## src/rtl/tetris_input_pkg.sv

```systemverilog
// Shared constants and types for the game-pad input front-end.
package tetris_input_pkg;

    localparam int unsigned NUM_BUTTONS = 8;
    localparam int unsigned BTN_IDX_W   = 3;
    localparam int unsigned IRQ_CODE_W  = 4;

    typedef enum logic [BTN_IDX_W-1:0] {
        BTN_LEFT   = 3'd0,
        BTN_RIGHT  = 3'd1,
        BTN_DOWN   = 3'd2,
        BTN_UP     = 3'd3,
        BTN_SELECT = 3'd4,
        BTN_START  = 3'd5,
        BTN_A      = 3'd6,
        BTN_B      = 3'd7
    } btn_idx_e;

    localparam logic [IRQ_CODE_W-1:0] IRQ_NONE   = 4'd0;
    localparam logic [IRQ_CODE_W-1:0] IRQ_LEFT   = 4'd1;
    localparam logic [IRQ_CODE_W-1:0] IRQ_RIGHT  = 4'd2;
    localparam logic [IRQ_CODE_W-1:0] IRQ_DOWN   = 4'd3;
    localparam logic [IRQ_CODE_W-1:0] IRQ_UP     = 4'd4;
    localparam logic [IRQ_CODE_W-1:0] IRQ_SELECT = 4'd5;
    localparam logic [IRQ_CODE_W-1:0] IRQ_START  = 4'd6;
    localparam logic [IRQ_CODE_W-1:0] IRQ_A      = 4'd7;
    localparam logic [IRQ_CODE_W-1:0] IRQ_B      = 4'd8;

    // Event codes are the button index plus one; zero means "nothing".
    function automatic logic [IRQ_CODE_W-1:0] idx_to_code(input logic [BTN_IDX_W-1:0] idx);
        return IRQ_CODE_W'(idx) + IRQ_CODE_W'(1);
    endfunction

endpackage

```

## src/rtl/input_debouncer.sv

```systemverilog
// Two-flop synchroniser plus debounce counter for one raw button level.
// rise is combinational and coincides with the edge on which stable goes 0->1.
module input_debouncer #(
    parameter int unsigned DEBOUNCE_CYCLES = 4
) (
    input  logic clk,
    input  logic rst,
    input  logic raw,
    output logic stable,
    output logic rise
);

    localparam int unsigned CntW = (DEBOUNCE_CYCLES > 1) ? $clog2(DEBOUNCE_CYCLES) : 1;
    localparam logic [CntW-1:0] CntLast = CntW'(DEBOUNCE_CYCLES - 1);

    logic            sync1_q, sync2_q;
    logic            stable_q, stable_d;
    logic [CntW-1:0] cnt_q, cnt_d;
    logic            flip;

    // Count consecutive disagreeing samples; flip the stable level on the last one.
    always_comb begin
        flip     = (sync2_q != stable_q) && (cnt_q == CntLast);
        stable_d = stable_q ^ flip;
        if ((sync2_q == stable_q) || flip) begin
            cnt_d = '0;
        end else begin
            cnt_d = cnt_q + CntW'(1);
        end
    end

    // Synchroniser, stable level and counter registers.
    always_ff @(posedge clk) begin
        if (rst) begin
            sync1_q  <= 1'b0;
            sync2_q  <= 1'b0;
            stable_q <= 1'b0;
            cnt_q    <= '0;
        end else begin
            sync1_q  <= raw;
            sync2_q  <= sync1_q;
            stable_q <= stable_d;
            cnt_q    <= cnt_d;
        end
    end

    assign stable = stable_q;
    assign rise   = flip & ~stable_q;

endmodule

```

## src/rtl/input_event_scheduler.sv

```systemverilog
// Game-pad front-end: debounces eight buttons, latches presses as pending events and
// hands them to the CPU one at a time through a round-robin valid/ack channel.
// Optional build macro INPUT_AUTOREPEAT_EN adds auto-repeat on left/right/down.
module input_event_scheduler
    import tetris_input_pkg::*;
#(
    parameter int unsigned DEBOUNCE_CYCLES = 4,
    parameter int unsigned REPEAT_DELAY    = 16,
    parameter int unsigned REPEAT_PERIOD   = 8
) (
    input  logic                   clk,
    input  logic                   rst,
    input  logic                   left,
    input  logic                   right,
    input  logic                   down,
    input  logic                   up,
    input  logic                   select,
    input  logic                   start,
    input  logic                   a,
    input  logic                   b,
    input  logic                   irq_ack,
    output logic                   irq_valid,
    output logic [IRQ_CODE_W-1:0]  irq_code,
    output logic [NUM_BUTTONS-1:0] btn_state,
    output logic                   irq_overrun
);

    logic [NUM_BUTTONS-1:0] raw_vec, stable_vec, rise_vec, rep_fire, set_vec;
    logic [NUM_BUTTONS-1:0] pending_q, pending_d, clr_vec, cand;
    logic [BTN_IDX_W-1:0]   last_grant_q, last_grant_d, ack_idx, win_idx, idx;
    logic [IRQ_CODE_W-1:0]  irq_code_q, irq_code_d;
    logic                   irq_valid_q, irq_valid_d, overrun_q, overrun_d;
    logic                   ack_fire, found;

    assign raw_vec = {b, a, start, select, up, down, right, left};

    for (genvar gi = 0; gi < NUM_BUTTONS; gi++) begin : g_deb
        input_debouncer #(
            .DEBOUNCE_CYCLES(DEBOUNCE_CYCLES)
        ) u_deb (
            .clk   (clk),
            .rst   (rst),
            .raw   (raw_vec[gi]),
            .stable(stable_vec[gi]),
            .rise  (rise_vec[gi])
        );
    end

`ifdef INPUT_AUTOREPEAT_EN
    localparam int unsigned NumRep = 32'(BTN_DOWN) + 1;
    localparam int unsigned RepMax = (REPEAT_DELAY > REPEAT_PERIOD) ? REPEAT_DELAY
                                                                     : REPEAT_PERIOD;
    localparam int unsigned RepW   = (RepMax > 1) ? $clog2(RepMax) : 1;

    logic [RepW-1:0] rep_cnt_q [NumRep];
    logic [RepW-1:0] rep_cnt_d [NumRep];

    // Down-counters: loaded on press, fire at zero and reload with the period.
    always_comb begin
        rep_fire = '0;
        for (int unsigned i = 0; i < NumRep; i++) begin
            rep_cnt_d[i] = rep_cnt_q[i];
            if (rise_vec[i]) begin
                rep_cnt_d[i] = RepW'(REPEAT_DELAY - 1);
            end else if (stable_vec[i]) begin
                if (rep_cnt_q[i] == '0) begin
                    rep_fire[i]  = 1'b1;
                    rep_cnt_d[i] = RepW'(REPEAT_PERIOD - 1);
                end else begin
                    rep_cnt_d[i] = rep_cnt_q[i] - RepW'(1);
                end
            end else begin
                rep_cnt_d[i] = '0;
            end
        end
    end

    // Repeat counter registers.
    always_ff @(posedge clk) begin
        for (int unsigned i = 0; i < NumRep; i++) begin
            if (rst) begin
                rep_cnt_q[i] <= '0;
            end else begin
                rep_cnt_q[i] <= rep_cnt_d[i];
            end
        end
    end
`else
    assign rep_fire = '0;
`endif

    // Pending set/clear, overrun detection and round-robin selection.
    always_comb begin
        ack_fire     = irq_valid_q & irq_ack;
        ack_idx      = irq_code_q[BTN_IDX_W-1:0] - BTN_IDX_W'(1);
        clr_vec      = ack_fire ? (NUM_BUTTONS'(1) << ack_idx) : '0;
        set_vec      = rise_vec | rep_fire;
        // A set landing on the bit being acked is a fresh event, not an overrun.
        overrun_d    = |(set_vec & pending_q & ~clr_vec);
        pending_d    = (pending_q & ~clr_vec) | set_vec;
        cand         = pending_q & ~clr_vec;
        found        = 1'b0;
        win_idx      = last_grant_q;
        idx          = '0;
        for (int unsigned off = 1; off <= NUM_BUTTONS; off++) begin
            idx = last_grant_q + BTN_IDX_W'(off);
            if (!found && cand[idx]) begin
                found   = 1'b1;
                win_idx = idx;
            end
        end
        irq_valid_d  = irq_valid_q;
        irq_code_d   = irq_code_q;
        last_grant_d = last_grant_q;
        if (!irq_valid_q || ack_fire) begin
            if (found) begin
                irq_valid_d  = 1'b1;
                irq_code_d   = idx_to_code(win_idx);
                last_grant_d = win_idx;
            end else begin
                irq_valid_d  = 1'b0;
                irq_code_d   = IRQ_NONE;
            end
        end
    end

    // Arbiter and pending state registers.
    always_ff @(posedge clk) begin
        if (rst) begin
            pending_q    <= '0;
            last_grant_q <= BTN_B;
            irq_valid_q  <= 1'b0;
            irq_code_q   <= IRQ_NONE;
            overrun_q    <= 1'b0;
        end else begin
            pending_q    <= pending_d;
            last_grant_q <= last_grant_d;
            irq_valid_q  <= irq_valid_d;
            irq_code_q   <= irq_code_d;
            overrun_q    <= overrun_d;
        end
    end

    assign irq_valid   = irq_valid_q;
    assign irq_code    = irq_code_q;
    assign btn_state   = stable_vec;
    assign irq_overrun = overrun_q;

endmodule

```

## config.mk

```make
export PLATFORM = ihp-sg13g2
export DESIGN_NAME = input_event_scheduler
export DESIGN_NICKNAME = d
export VERILOG_FILES = /design/src/rtl/tetris_input_pkg.sv /design/src/rtl/input_debouncer.sv /design/src/rtl/input_event_scheduler.sv
export SDC_FILE = /design/constraint.sdc
export NUM_CORES = 1
export LEC_CHECK = 0
export CAP_MARGIN = 20
export CORE_ASPECT_RATIO = 1.4
export CORE_MARGIN = 20
export CORE_UTILIZATION = 40
export CTS_CLUSTER_SIZE = 5
export DETAILED_ROUTE_END_ITERATION = 12
export DONT_BUFFER_PORTS = 1
export GPL_TIMING_DRIVEN = 1
export SYNTH_ARGS = -nofsm -noshare
export SYNTH_HDL_FRONTEND = slang
export SYNTH_SLANG_ARGS = --single-unit
```

## constraint.sdc

```tcl
create_clock -name clk -period 2.3 [get_ports clk]
set_clock_uncertainty 0.05 [all_clocks]
set_input_delay 0.46 -clock clk [delete_from_list [all_inputs] [get_ports clk]]
set_output_delay 0.46 -clock clk [all_outputs]
set_load 0.01 [all_outputs]
```

# Word-level counts from Yosys, hierarchy flattened
# Cells that the tools add are included.
dict set report classes {
  n_eq_ne 24
  bitwise_logic 30
  reduce_logical 42
  magnitude_cmp 8
  n_shift 1
  mux 35
  addsub 17
}
# cell count
set ops {}
lappend ops {{$lt A3 B4 Y1 const B} 8}
lappend ops {{$and A8 B8 Y8} 3}
lappend ops {{$bmux W1 S3} 8}
lappend ops {{$mux W3} 8}
lappend ops {{$mux W1} 17}
lappend ops {{$add A2 B1 Y2 const B} 8}
lappend ops {{$eq A2 B2 Y1 const B} 8}
lappend ops {{$reduce_or A2 Y1} 8}
lappend ops {{$logic_and A1 B1 Y1} 15}
lappend ops {{$add A3 B3 Y3 const B} 4}
lappend ops {{$and A1 B1 Y1} 9}
lappend ops {{$logic_or A1 B1 Y1} 9}
lappend ops {{$eq A1 B1 Y1} 8}
lappend ops {{$logic_not A1 Y1} 8}
lappend ops {{$mux W8} 1}
lappend ops {{$ne A1 B1 Y1} 8}
lappend ops {{$not A1 Y1} 8}
lappend ops {{$not A8 Y8} 1}
lappend ops {{$or A8 B8 Y8} 1}
lappend ops {{$reduce_or A8 Y1} 1}
lappend ops {{$shl A1 B3 Y8 const A} 1}
lappend ops {{$xor A1 B1 Y1} 8}
lappend ops {{$add A3 B2 Y3 const B} 2}
lappend ops {{$add A3 B1 Y4 const B} 1}
lappend ops {{4 further kinds} 4}
dict set report totals {
  output_inout_bits 14
  input_bits 11
  elab_cells 194
  regBits 57
}

# Logic depth before layout (Yosys ltp)
# Gate-level depths: netlist of the first run.
dict set report logic_depth {
  ltp_word 31
  depth_mapped 12
  mapped_depth_nobuf 10
}

# By module
# A second synthesis of the first run with hierarchy kept.
dict set report unflattened {
  hier_cells 424
  area_unflattened_um2 6536.9
}
# mod area_each_um2 seq_area_each_um2 n_inst cells_per_inst
set modules_own_cells {}
lappend modules_own_cells {input_event_scheduler 3619.4 832.8 1 280}
lappend modules_own_cells {input_debouncer 364.7 244.9 8 18}

# Worst setup path before layout of the first run
# OpenSTA, ideal clock, no wires.
dict set report synth_timing {
  kind {input port to flip-flop}
  start {input irq_ack}
  end {register irq_code_q[2], in the netlist irq_code[2]}
  cell_stages 11
  setup_ns 0.121
  arrival_time_ns 1.968
  slack_ns 0.161
  path_cell_list {nand3b_1 o21ai_1 buf_4 mux4_1 nand3_1 a221oi_1 and4_1 or3_2 nand4_1 or3_1 nand3b_1}
}
dict set report synth_between {
  elab_chain_len 30
}
# item line_no
set synth_lines {}
lappend synth_lines {{from (decl)} input_event_scheduler.sv:21} ;# input logic irq_ack,
lappend synth_lines {{$and A1 B1 Y1 (*)} input_event_scheduler.sv:94} ;# ack_fire = irq_valid_q & irq_ack;
lappend synth_lines {{$mux W8} input_event_scheduler.sv:96} ;# clr_vec = ack_fire ? (NUM_BUTTONS'(1) << ack_idx) : '0;
lappend synth_lines {{$not A8 Y8} input_event_scheduler.sv:101} ;# cand = pending_q & ~clr_vec;
lappend synth_lines {{$and A8 B8 Y8} input_event_scheduler.sv:101}
lappend synth_lines {{$bmux W1 S3} input_event_scheduler.sv:107} ;# if (!found && cand[idx]) begin
lappend synth_lines {{$mux W1 (implied by the code)} input_event_scheduler.sv:107}
lappend synth_lines {{$mux W1} input_event_scheduler.sv:107}
lappend synth_lines {{$logic_not A1 Y1} input_event_scheduler.sv:107}
lappend synth_lines {{[... 14 more ...]} -}
lappend synth_lines {{$logic_not A1 Y1} input_event_scheduler.sv:107}
lappend synth_lines {{$logic_and A1 B1 Y1} input_event_scheduler.sv:107}
lappend synth_lines {{$mux W1} input_event_scheduler.sv:107}
lappend synth_lines {{$logic_not A1 Y1} input_event_scheduler.sv:107}
lappend synth_lines {{$logic_and A1 B1 Y1} input_event_scheduler.sv:107}
lappend synth_lines {{$mux W3} input_event_scheduler.sv:107}
lappend synth_lines {{$add A3 B1 Y4} tetris_input_pkg.sv:31} ;# return IRQ_CODE_W'(idx) + IRQ_CODE_W'(1);
lappend synth_lines {{$mux W4} input_event_scheduler.sv:116} ;# if (found) begin
lappend synth_lines {{to (signal assigned)} input_event_scheduler.sv:139} ;# irq_code_q <= irq_code_d;
lappend synth_lines {{to (decl)} input_event_scheduler.sv:31} ;# logic [IRQ_CODE_W-1:0] irq_code_q, irq_code_d;
# Every way passes the cells marked *; elsewhere a longest branch is shown, timed or not. The select of a mux whose other input is x is not followed.
# A chain may end at the register's enable or synchronous reset.

# Worst setup path in the final report of the first run
dict set report layout_timing {
  start {register irq_valid_q, in the netlist irq_valid}
  end {register irq_code_q[2], in the netlist irq_code[2]}
}
dict set report layout_between {
  elab_chain_len 30
}
# item line_no
set layout_lines {}
lappend layout_lines {{from (decl)} input_event_scheduler.sv:32} ;# logic irq_valid_q, irq_valid_d, overrun_q, overrun_d;
lappend layout_lines {{from (signal assigned)} input_event_scheduler.sv:138} ;# irq_valid_q <= irq_valid_d;
lappend layout_lines {{$and A1 B1 Y1} input_event_scheduler.sv:94}
lappend layout_lines {{$mux W8} input_event_scheduler.sv:96}
lappend layout_lines {{$not A8 Y8} input_event_scheduler.sv:101}
lappend layout_lines {{$and A8 B8 Y8} input_event_scheduler.sv:101}
lappend layout_lines {{$bmux W1 S3} input_event_scheduler.sv:107}
lappend layout_lines {{$mux W1 (implied by the code)} input_event_scheduler.sv:107}
lappend layout_lines {{$mux W1} input_event_scheduler.sv:107}
lappend layout_lines {{$logic_not A1 Y1} input_event_scheduler.sv:107}
lappend layout_lines {{[... 14 more ...]} -}
lappend layout_lines {{$logic_not A1 Y1} input_event_scheduler.sv:107}
lappend layout_lines {{$logic_and A1 B1 Y1} input_event_scheduler.sv:107}
lappend layout_lines {{$mux W1} input_event_scheduler.sv:107}
lappend layout_lines {{$logic_not A1 Y1} input_event_scheduler.sv:107}
lappend layout_lines {{$logic_and A1 B1 Y1} input_event_scheduler.sv:107}
lappend layout_lines {{$mux W3} input_event_scheduler.sv:107}
lappend layout_lines {{$add A3 B1 Y4} tetris_input_pkg.sv:31}
lappend layout_lines {{$mux W4} input_event_scheduler.sv:116}
# Several ways; a longest one is shown, not always the timed one. The select of a mux whose other input is x is not followed.

==> impl_metrics.yaml, run 1 <==
setup_path:
  crit_path_start_kind: "flop"
  crit_path_max_incr_delay_ns: 0.28
  path_depth: 12
  slowest_stage: "mux4_1"
  endpoint_kind: "flop"
  cp_common_cell: "a22oi_1"
  r2r_slack_ns: 0.17
  crit_arrival_ns: 2.25
  critPathBufInv: 2
  path_class: "reg -> reg"
  worstPathMaxFanout: 6
  crit_chain: "nand2b_1 -> buf_2 -> or2_1 -> buf_1 -> a22oi_1 -> mux4_1 -> a22oi_1 -> o21ai_1 -> or3_2 -> nand4_1 -> or3_1 -> nand3b_1"
  worstPathRequired_ns: 2.42
  r2r_cells: 12
  cp_top_family: "simple AND/OR/NAND/NOR gates"
  setup.worst_path.start: "irq_valid$_SDFFE_PP0P_"
  r2r_start: "irq_valid$_SDFFE_PP0P_"
synth:
  synth_top_area_cell: "dfrbpq_1"
  ys_seq_elements: 57
  ys_types: 34
  seq_area_frac_synth_pct: 44.7
  postSynthCellCount: 388
  synth.cell_area_um2: 6240
  avgSynthCellArea_um2: 16.1
  synth_warnings: 1
  yosys-top-cells-area: "dfrbpq_1 (45%), o21ai_1 (5.5%), xnor2_1 (4.4%), a21oi_1 (4.1%), mux4_1 (3.7%)"
  netlist.area_leader.share_pct: 44.7
clocking:
  cts_tree: "built"
  worst_skew_pair.late_latency_ns: 0.29
  clk_pin_slew_ns: 0.03
  root_buffer: "buf_8"
  cts_buffer_depth: 2
  cts_max_level: 4
  numCtsBuffers: 17
  cts.sinks: 57
cells_and_area:
  layout-drive-gt1-share_pct: 6.22
  final_cells: 498
  antenna_cells: 0
  areaGrowthSynthToFinish_pct: 22.6
  layout.nets: 504
routing:
  first_pass_iters: 4
  drc: 0
  drt_iter0_markers: 200
  metal4_length_um: 927
  wl_per_cell_um: 24.0
  vias: 3061
  routed_wl_mm: 11.9
  ant_nets: 0
  metal2Wirelength_mm: 6.73
  vias_per_cell: 6.15
  wl_metal3_mm: 4.29
sta:
  setup-violations-final: 0
  period_minus_slack_ns: 2.13
  rsz0062_at_grt: "false"
  fin_crit_sh_pct: 92.7
  hold_violations: 0
  slew_violations: 0
  fmax_mhz: 469
  setup_slack_ns: 0.168
  fin_tns_setup_ns: 0
  worst_pin_slew_ns: 0.369
  relSlewSlack_pct: 85.3
  drv_fanout: 1
global_routing:
  grt_usage_pct: 6.22
  grt_antenna_before_repair: 0
  grt_pass1_vias: 3025
  overflow: 0
  grt_pass1_wl_mm: 19.2
  grt_max_degree: 59
power_and_ir_drop:
  power_leakage_nw: 504
  power_frac_comb_pct: 8.6
  peakVddDrop_mv: 2.64
  swShare_pct: 17.2
  intPower_mw: 2.55
  pwr-share-clk_pct: 46.2
  p_sw_mw: 0.530
  p_per_area_nw_per_um2: 402
  p_seq_share_pct: 45.2
run_status:
  outcome: "complete, but fails checks"
  failed_checks: "fanout limit"
worst_hold_path:
  worstHoldPathCells: 1
  hold_class: "in -> reg"
  hold_path_startpoint: "rst"
die:
  initial_core_util_pct: 41.3
  pin_count: 25
  chipHeight_um: 188
  n_tap_cell: 0
  die_x_um: 146
  std_cell_rows: 38
  core-area_um2: 15100
  dieArea_um2: 27300
placed_design:
  port_buffers: 0
  gp_congestion: 0.493
  dpl.cell_count: 469
  post-place-ws_ns: 0.0158
  hpwl_mm: 9.49
flow_run:
  maxCapViolCount: 0
-- final timing paths --
kind | end
max reg2reg | irq_code[2]$_SDFFE_PP0P_
max | irq_code[2]$_SDFFE_PP0P_
min reg2reg | g_deb[6].u_deb.sync2_q$_SDFF_PP0_
min | irq_valid$_SDFFE_PP0P_
-- area by class of cell --
| type | instances | area, um^2 |
|---|---|---|
| Inverter | 16 | 88.9 |
| Sequential cell | 57 | 2790 |
| Tie cell | 57 | 414 |
| Multi-Input combinational cell | 284 | 3100 |
| Clock inverter | 7 | 38.1 |
| Timing Repair Buffer | 60 | 463 |
| Fill cell | 885 | 7450 |
| Clock buffer | 17 | 749 |
-- cells in the final DEF (no fill, tap or decap), types with 2 or more instances in the layout --
cell	netlist	final
nand2b_1	5	5
or3_1	5	5
nand4_1	10	10
a21oi_1	28	28
and4_1	2	2
nor2b_1	25	25
dfrbpq_1	57	57
nand3_1	14	14
buf_16	0	16
o21ai_1	38	38
nor3_1	23	23
and3_1	6	6
buf_2	10	7
mux4_1	6	6
or2_1	3	3
mux2_1	10	10
nand2_1	16	16
nand3b_1	5	5
nor4_1	3	2
buf_1	18	51
xnor2_1	19	19
tiehi	1	57
a22oi_1	10	10
a21o_1	11	11
nor2_1	22	22
and2_1	11	11
buf_4	1	2
a221oi_1	8	8
inv_1	15	22
-- power groups by stage --
stage | Clock [mW] | Combinational (mW) | Sequential (mW)
floorplan | 0 | 0.205 | 1.39
global placement | 0 | 0.252 | 1.40
detailed placement | 0 | 0.253 | 1.40
CTS | 1.45 | 0.255 | 1.39
global route | 1.49 | 0.289 | 1.39
finish | 1.42 | 0.264 | 1.39
-- synth_stat cells (all sizes together) --
cell,count
mux2,11
or3,6
buf,30
nand2b,5
nand3b,5
xnor2,19
a21oi,28
and3,6
tiehi,1
nand2,17
nor2,22
nor4,3
nor2b,25
a21o,11
and4,2
nand4,10
o21ai,38
nor3,23
a221oi,8
xor2,1
dfrbpq,57
nand3,14
mux4,6
and2,11
or2,3
inv,16
a22oi,10
-- per-layer routing --
layer | track usage [%] | vias to the layer above | share of wire (%)
Metal2 | 17.2 | 1351 | 56
Metal3 | 8.17 | 118 | 36
Metal4 | 0.698 | 0 | 7.8
Metal1 | - | 1592 | -
Metal5 | 0 | - | 0
-- worst reg2reg max path: stages (launching register included) --
cell      delay (ns)
dfrbpq_1        0.23
nand2b_1        0.20
buf_2           0.15
or2_1           0.13
buf_1           0.09
a22oi_1         0.17
mux4_1          0.28
a22oi_1         0.10
o21ai_1         0.16
or3_2           0.14
nand4_1         0.12
or3_1           0.17
nand3b_1        0.04
-- metrics by stage --
stage | power (mW) | util, % | hold slack [ns] | area [um^2]
after global placement | 1.65 | 45.1 | 0.197 | 6810
after global routing | 3.18 | 50.7 | 0.176 | 7650
after detailed placement | 1.66 | 45.1 | 0.198 | 6810
after CTS | 3.09 | 50.3 | 0.186 | 7600
final | 3.08 | 50.7 | 0.175 | 7650
after floorplan | 1.60 | - | 0.196 | 6650
-- what timing repair did --
action / CTS / global route
setup endpoints to repair: 0 / 7
setup buffers: 0 / 6
hold buffers: 0 / 0
resized for setup: 0 / 3
-- flip-flops by register name (all words and copies together) (netlist names) --
name and flops:
irq_overrun 1, g_deb.u_deb.sync1_q 8, g_deb.u_deb.cnt_q 16, irq_code 4, last_grant_q 3, pending_q 8, irq_valid 1, g_deb.u_deb.sync2_q 8
g_deb.u_deb.stable 8
-- cells by family after synthesis --
logic type	synth area share [%]
compound gates	15.4
xor+xnor	4.65
buf+inv	5.58
flops	44.7
mux	6.89
other cells	0.116
simple gates	22.6
No activity file was read; power rests on OpenSTA's default activity.
==> run 2, diff against run 1 <==
--- a/config.mk
+++ b/config.mk
@@ -13,6 +13,7 @@
 export DETAILED_ROUTE_END_ITERATION = 12
 export DONT_BUFFER_PORTS = 1
 export GPL_TIMING_DRIVEN = 1
+export PLACE_DENSITY = 0.59
 export SYNTH_ARGS = -nofsm -noshare
 export SYNTH_HDL_FRONTEND = slang
 export SYNTH_SLANG_ARGS = --single-unit
==> run 2 against run 1 <==
The run still ends with fanout limit unresolved. Combinational power about the same. Largest power group unchanged. Count of clock-buffer cells in the layout unchanged. Sequential power barely moved. Wire length down 1.7%. Global-route usage is 0.21 points lower. Utilization decreased by 0.13 points. Critical endpoint unchanged. Die area unchanged. Maximum frequency shrank 1.4%. First-iteration DRC count rose by 19%. Largest cell class unchanged. Non-clock buffer count decreased by 4.
==> impl_metrics.yaml, run 2 (same netlist as run 1, synthesis figures left out) <==
routing:
  dr.max_layer_used: "Metal5"
  vias: 3098
  wl_per_cell_um: 23.8
  metal4_length_mm: 1.01
  first_pass_iters: 4
  wl_metal3_mm: 4.14
  metal2Wirelength_mm: 6.58
  ant_nets: 0
  vias_per_cell: 6.27
  drt_iter0_markers: 238
  routed_wl_mm: 11.7
  drc: 0
sta:
  slew_violations: 0
  hold_violations: 0
  drv_fanout: 1
  worst_pin_slew_ns: 0.330
  fin_crit_sh_pct: 94.0
  relSlewSlack_pct: 86.9
  fmax_mhz: 463
  setup-violations-final: 0
  period_minus_slack_ns: 2.16
setup_path:
  worstPathRequired_ns: 2.42
  slowest_stage: "dfrbpq_1"
  path_class: "reg -> reg"
  crit_chain: "nand3_1 -> o21ai_1 -> mux4_1 -> nand3_1 -> a221oi_1 -> buf_1 -> and3_1 -> or3_1 -> nand4_1 -> or3_1 -> nand3b_1"
  worstPathMaxFanout: 5
  crit_path_start_kind: "flop"
  crit_path_max_incr_delay_ns: 0.25
  critPathBufInv: 1
  endpoint_kind: "flop"
  cp_top_family: "simple AND/OR/NAND/NOR gates"
  crit_arrival_ns: 2.28
die:
  chipHeight_um: 188
  pin_count: 25
  initial_core_util_pct: 41.3
  core-area_um2: 15100
  die_x_um: 146
  std_cell_rows: 38
  n_tap_cell: 0
  dieArea_um2: 27300
run_status:
  outcome: "complete, but fails checks"
  failed_checks: "fanout limit"
global_routing:
  overflow: 0
  grt_max_degree: 59
  grt_pass1_vias: 2852
  grt_antenna_before_repair: 0
  grt_pass1_wl_mm: 18.4
  grt_usage_pct: 6.00
cells_and_area:
  final_cell_mix: "tiehi (57), dfrbpq_1 (54), buf_1 (50)"
  antenna_cells: 0
  fin_area_um2: 7630
  layout.nets: 500
  layout-drive-gt1-share_pct: 6.68
  nFillCells: 879
  top_register: "g_deb.u_deb.cnt_q"
  layout_commonest_cell: "tiehi"
  largest_reg_flops: 16
  fin_util_pct: 50.5
  multi_input_area_um2: 3110
  regArea_um2: 2800
  areaGrowthSynthToFinish_pct: 22.2
clocking:
  root_buffer: "buf_8"
  worst_skew_pair.late_latency_ns: 0.29
  cts_max_level: 4
  clk_pin_slew_ns: 0.03
  cts_tree: "built"
  numCtsBuffers: 17
  cts_buffer_depth: 2
  cts.sinks: 57
power_and_ir_drop:
  p_per_area_nw_per_um2: 405
  power_leakage_nw: 507
  peakVddDrop_mv: 3.60
placed_design:
  post_dp_cell_area_um2: 6740
  hpwl_mm: 9.09
  port_buffers: 0
  gp_congestion: 0.485
flow_run:
  maxCapViolCount: 0
worst_hold_path:
  hold_class: "in -> reg"
-- run 2: worst paths after layout --
| path | from | to | slack [ns] | depth (start not counted) |
|---|---|---|---|---|
| setup / recovery | irq_code[0]$_SDFFE_PP0P_ | irq_code[2]$_SDFFE_PP0P_ | 0.14 | 11 |
| hold / removal | rst | irq_valid$_SDFFE_PP0P_ | 0.17 | 1 |
| setup reg to reg | irq_code[0]$_SDFFE_PP0P_ | irq_code[2]$_SDFFE_PP0P_ | 0.14 | 11 |
| hold reg to reg | g_deb[6].u_deb.sync1_q$_SDFF_PP0_ | g_deb[6].u_deb.sync2_q$_SDFF_PP0_ | 0.20 | 1 |
-- run 2: timing repair --
item                       4_1_cts  5_1_grt
setup endpoints to repair        1        7
setup buffers                    2        7
pin swaps                        0        9
gates resized for setup          0        8
hold buffers                     0        0
-- run 2: area by class of cell --
cell class / count / area share [%]
multi-input cells: 284 / 40.8
repair buffers: 56 / 5.61
inverters: 16 / 1.17
clock buffers: 17 / 9.82
tie cells: 57 / 5.42
clock inverters: 7 / 0.499
flip-flops and latches: 57 / 36.7
-- run 2: metrics by stage --
| step | instances | hold WS (ns) | worst slack (ns) | total power [mW] | setup TNS [ns] |
|---|---|---|---|---|---|
| 4_1_cts | 487 | 0.166 | 0.0589 | 3.09 | 0 |
| 3_3_place_gp | 461 | 0.197 | -0.0471 | 1.65 | -0.0525 |
| 5_1_grt | 494 | 0.184 | -0.00934 | 3.19 | -0.00978 |
| 3_5_place_dp | 461 | 0.201 | -0.0682 | 1.65 | -0.0787 |
| 2_1_floorplan | 444 | 0.196 | 0.161 | 1.60 | 0 |
| 6_report | 494 | 0.174 | 0.138 | 3.09 | 0 |
-- run 2: where the power goes --
group | total, mW | internal [mW] | switching [mW]
Combinational | 0.265 | 0.133 | 0.132
Clock | 1.42 | 1.05 | 0.374
Sequential | 1.40 | 1.37 | 0.0281
Total | 3.09 | 2.55 | 0.534
-- run 2: per-layer routing --
metal | up-vias | track usage, %
Metal1 | 1583 | -
Metal2 | 1381 | 17.5
Metal3 | 132 | 7.62
Metal4 | 2 | 0.0997
Metal5 | - | 0
-- run 2: worst reg2reg max path: cells and delay by family (launching register included) --
kind                   cells  stage delay, ns
AND/OR/NAND/NOR            7            0.91
flip-flops                 1            0.25
multiplexers               1            0.24
buffers and inverters      1            0.13
AO/OA/AOI/OAI              2            0.48
==> run 3, diff against run 2 <==
--- a/config.mk
+++ b/config.mk
@@ -13,7 +13,7 @@
 export DETAILED_ROUTE_END_ITERATION = 12
 export DONT_BUFFER_PORTS = 1
 export GPL_TIMING_DRIVEN = 1
-export PLACE_DENSITY = 0.59
+export PLACE_DENSITY = 0.54
 export SYNTH_ARGS = -nofsm -noshare
 export SYNTH_HDL_FRONTEND = slang
 export SYNTH_SLANG_ARGS = --single-unit
==> run 3 against run 2 <==
The run still ends with fanout limit unresolved. Utilization rose by 0.65 points. Non-clock buffer count is 10 higher. Highest routed layer unchanged. Critical endpoint is now irq_code[3]$_SDFFE_PP0P_. Sequential share of layout area down 0.54 points. Combinational power about the same.
==> impl_metrics.yaml, run 3 (same netlist as run 1, synthesis figures left out) <==
clocking:
  cts_tree: "built"
  cts_buffer_depth: 2
  worst_skew_pair.late_latency_ns: 0.29
  cts_max_level: 4
  cts.sinks: 57
  root_buffer: "buf_8"
  clk_pin_slew_ns: 0.03
  numCtsBuffers: 17
global_routing:
  grt_pass1_wl_mm: 18.9
  grt_pass1_vias: 2923
  grt_usage_pct: 6.21
  overflow: 0
  grt_util_metal2_pct: 17.4
  busiest_layer: "Metal2"
  grt_util_metal4_pct: 0.349
  grt_util_metal3_pct: 8.28
  grt_max_degree: 59
  grt_antenna_before_repair: 0
placed_design:
  port_buffers: 0
  gp_congestion: 0.489
  hpwl_mm: 9.26
  dpl.cell_count: 469
  post-place-ws_ns: -0.0293
run_status:
  failed_checks: "fanout limit"
  outcome: "complete, but fails checks"
routing:
  vias: 3051
  drt_iter0_markers: 161
  drc: 0
  wl_per_cell_um: 23.9
  routed_wl_mm: 12.0
  vias_per_cell: 6.05
  first_pass_iters: 4
  ant_nets: 0
sta:
  slew_violations: 0
  setup_slack_ns: 0.179
  hold_violations: 0
  worst_pin_slew_ns: 0.298
  relSlewSlack_pct: 88.1
  drv_fanout: 1
  period_minus_slack_ns: 2.12
  rsz0062_at_grt: "false"
  fmax_mhz: 471
  setup-violations-final: 0
  fin_crit_sh_pct: 92.2
cells_and_area:
  largest_reg_flops: 16
  layout.nets: 510
  nFillCells: 898
  final_cells: 504
  final_cell_mix: "dfrbpq_1 (57), tiehi (57), buf_1 (54)"
  regArea_um2: 2790
  layout-drive-gt1-share_pct: 6.75
  top_register: "g_deb.u_deb.cnt_q"
  multi_input_area_um2: 3100
  areaGrowthSynthToFinish_pct: 23.8
  antenna_cells: 0
power_and_ir_drop:
  peakVddDrop_mv: 3.18
  p_per_area_nw_per_um2: 400
  power_leakage_nw: 498
setup_path:
  crit_chain: "nand2b_2 -> buf_8 -> o21ai_1 -> buf_1 -> mux2_1 -> mux4_1 -> nand3_1 -> a22oi_1 -> or3_1 -> and2_1 -> buf_1 -> nand4_1 -> a21oi_1"
  worstPathMaxFanout: 7
  crit_arrival_ns: 2.24
  path_class: "reg -> reg"
  cp_top_family: "simple AND/OR/NAND/NOR gates"
  slowest_stage: "mux4_1"
  setup.worst_path.start: "irq_code[2]$_SDFFE_PP0P_"
  critPathBufInv: 3
  worstPathRequired_ns: 2.42
  endpoint_kind: "flop"
  crit_path_start_kind: "flop"
  crit_path_max_incr_delay_ns: 0.22
  r2r_start: "irq_code[2]$_SDFFE_PP0P_"
  cp_common_cell: "buf_1"
die:
  std_cell_rows: 38
  initial_core_util_pct: 41.3
  n_tap_cell: 0
  dieArea_um2: 27300
  pin_count: 25
  chipHeight_um: 188
  core-area_um2: 15100
  die_x_um: 146
worst_hold_path:
  hold_class: "in -> reg"
  hold_path_startpoint: "rst"
flow_run:
  maxCapViolCount: 0
## run 3: changes by cell type in the layout (fill, tap and decap cells not counted), sizes merged
cell  delta
buf     +10
## run 3: final cells by class
class                           instances  area share [%]
Multi-Input combinational cell        284            40.1
Sequential cell                        57            36.1
Clock buffer                           17            9.70
Timing Repair Buffer                   66            7.07
Tie cell                               57            5.35
Inverter                               16            1.15
Clock inverter                          7           0.493
## run 3: path summary, 6_finish.rpt
check                                                         end  slack (ns)  depth (start not counted)
worst max-delay path                     irq_code[3]$_SDFFE_PP0P_        0.18                         13
worst min-delay path                     irq_code[3]$_SDFFE_PP0P_        0.17                          1
worst max register to register           irq_code[3]$_SDFFE_PP0P_        0.18                         13
worst min register to register  g_deb[6].u_deb.sync2_q$_SDFF_PP0_        0.21                          1
## run 3: worst register-to-register path, delay by kind of cell (launching register included)
kind            cells  stage delay (ns)
buf+inv             3             0.35
flops               1             0.21
simple gates        5             0.62
mux                 2             0.36
compound gates      3             0.41
## run 3: through the flow
stage / TNS (ns) / power, mW / utilization [%] / hold slack (ns) / instance area [um^2]
4_1_cts: 0 / 3.12 / 50.5 / 0.179 / 7630
5_1_grt: 0 / 3.19 / 51.2 / 0.170 / 7730
3_3_place_gp: -0.0564 / 1.67 / 45.3 / 0.198 / 6840
3_5_place_dp: -0.0293 / 1.67 / 45.3 / 0.201 / 6840
6_report: 0 / 3.09 / 51.2 / 0.174 / 7730
2_1_floorplan: 0 / 1.60 / - / 0.196 / 6650
## run 3: power by group
part / internal [mW] / switching, mW
clock: 1.05 / 0.379
combinational: 0.135 / 0.132
sequential: 1.37 / 0.0233
## run 3: timing repair
item / CTS / global route
endpoints found under the hold margin: 0 / 0
gates resized for setup: 0 / 2
hold buffers: 0 / 0
setup buffers: 0 / 11
endpoints found under the setup margin: 0 / 3
## run 3: per-layer routing
metal   part of all wire (%)  vias up  routed length, um
Metal1                     -     1599                  -
Metal2                    59     1355               7060
Metal3                    36       95               4380
Metal4                   4.8        2                575
Metal5                  0.21        -                 25
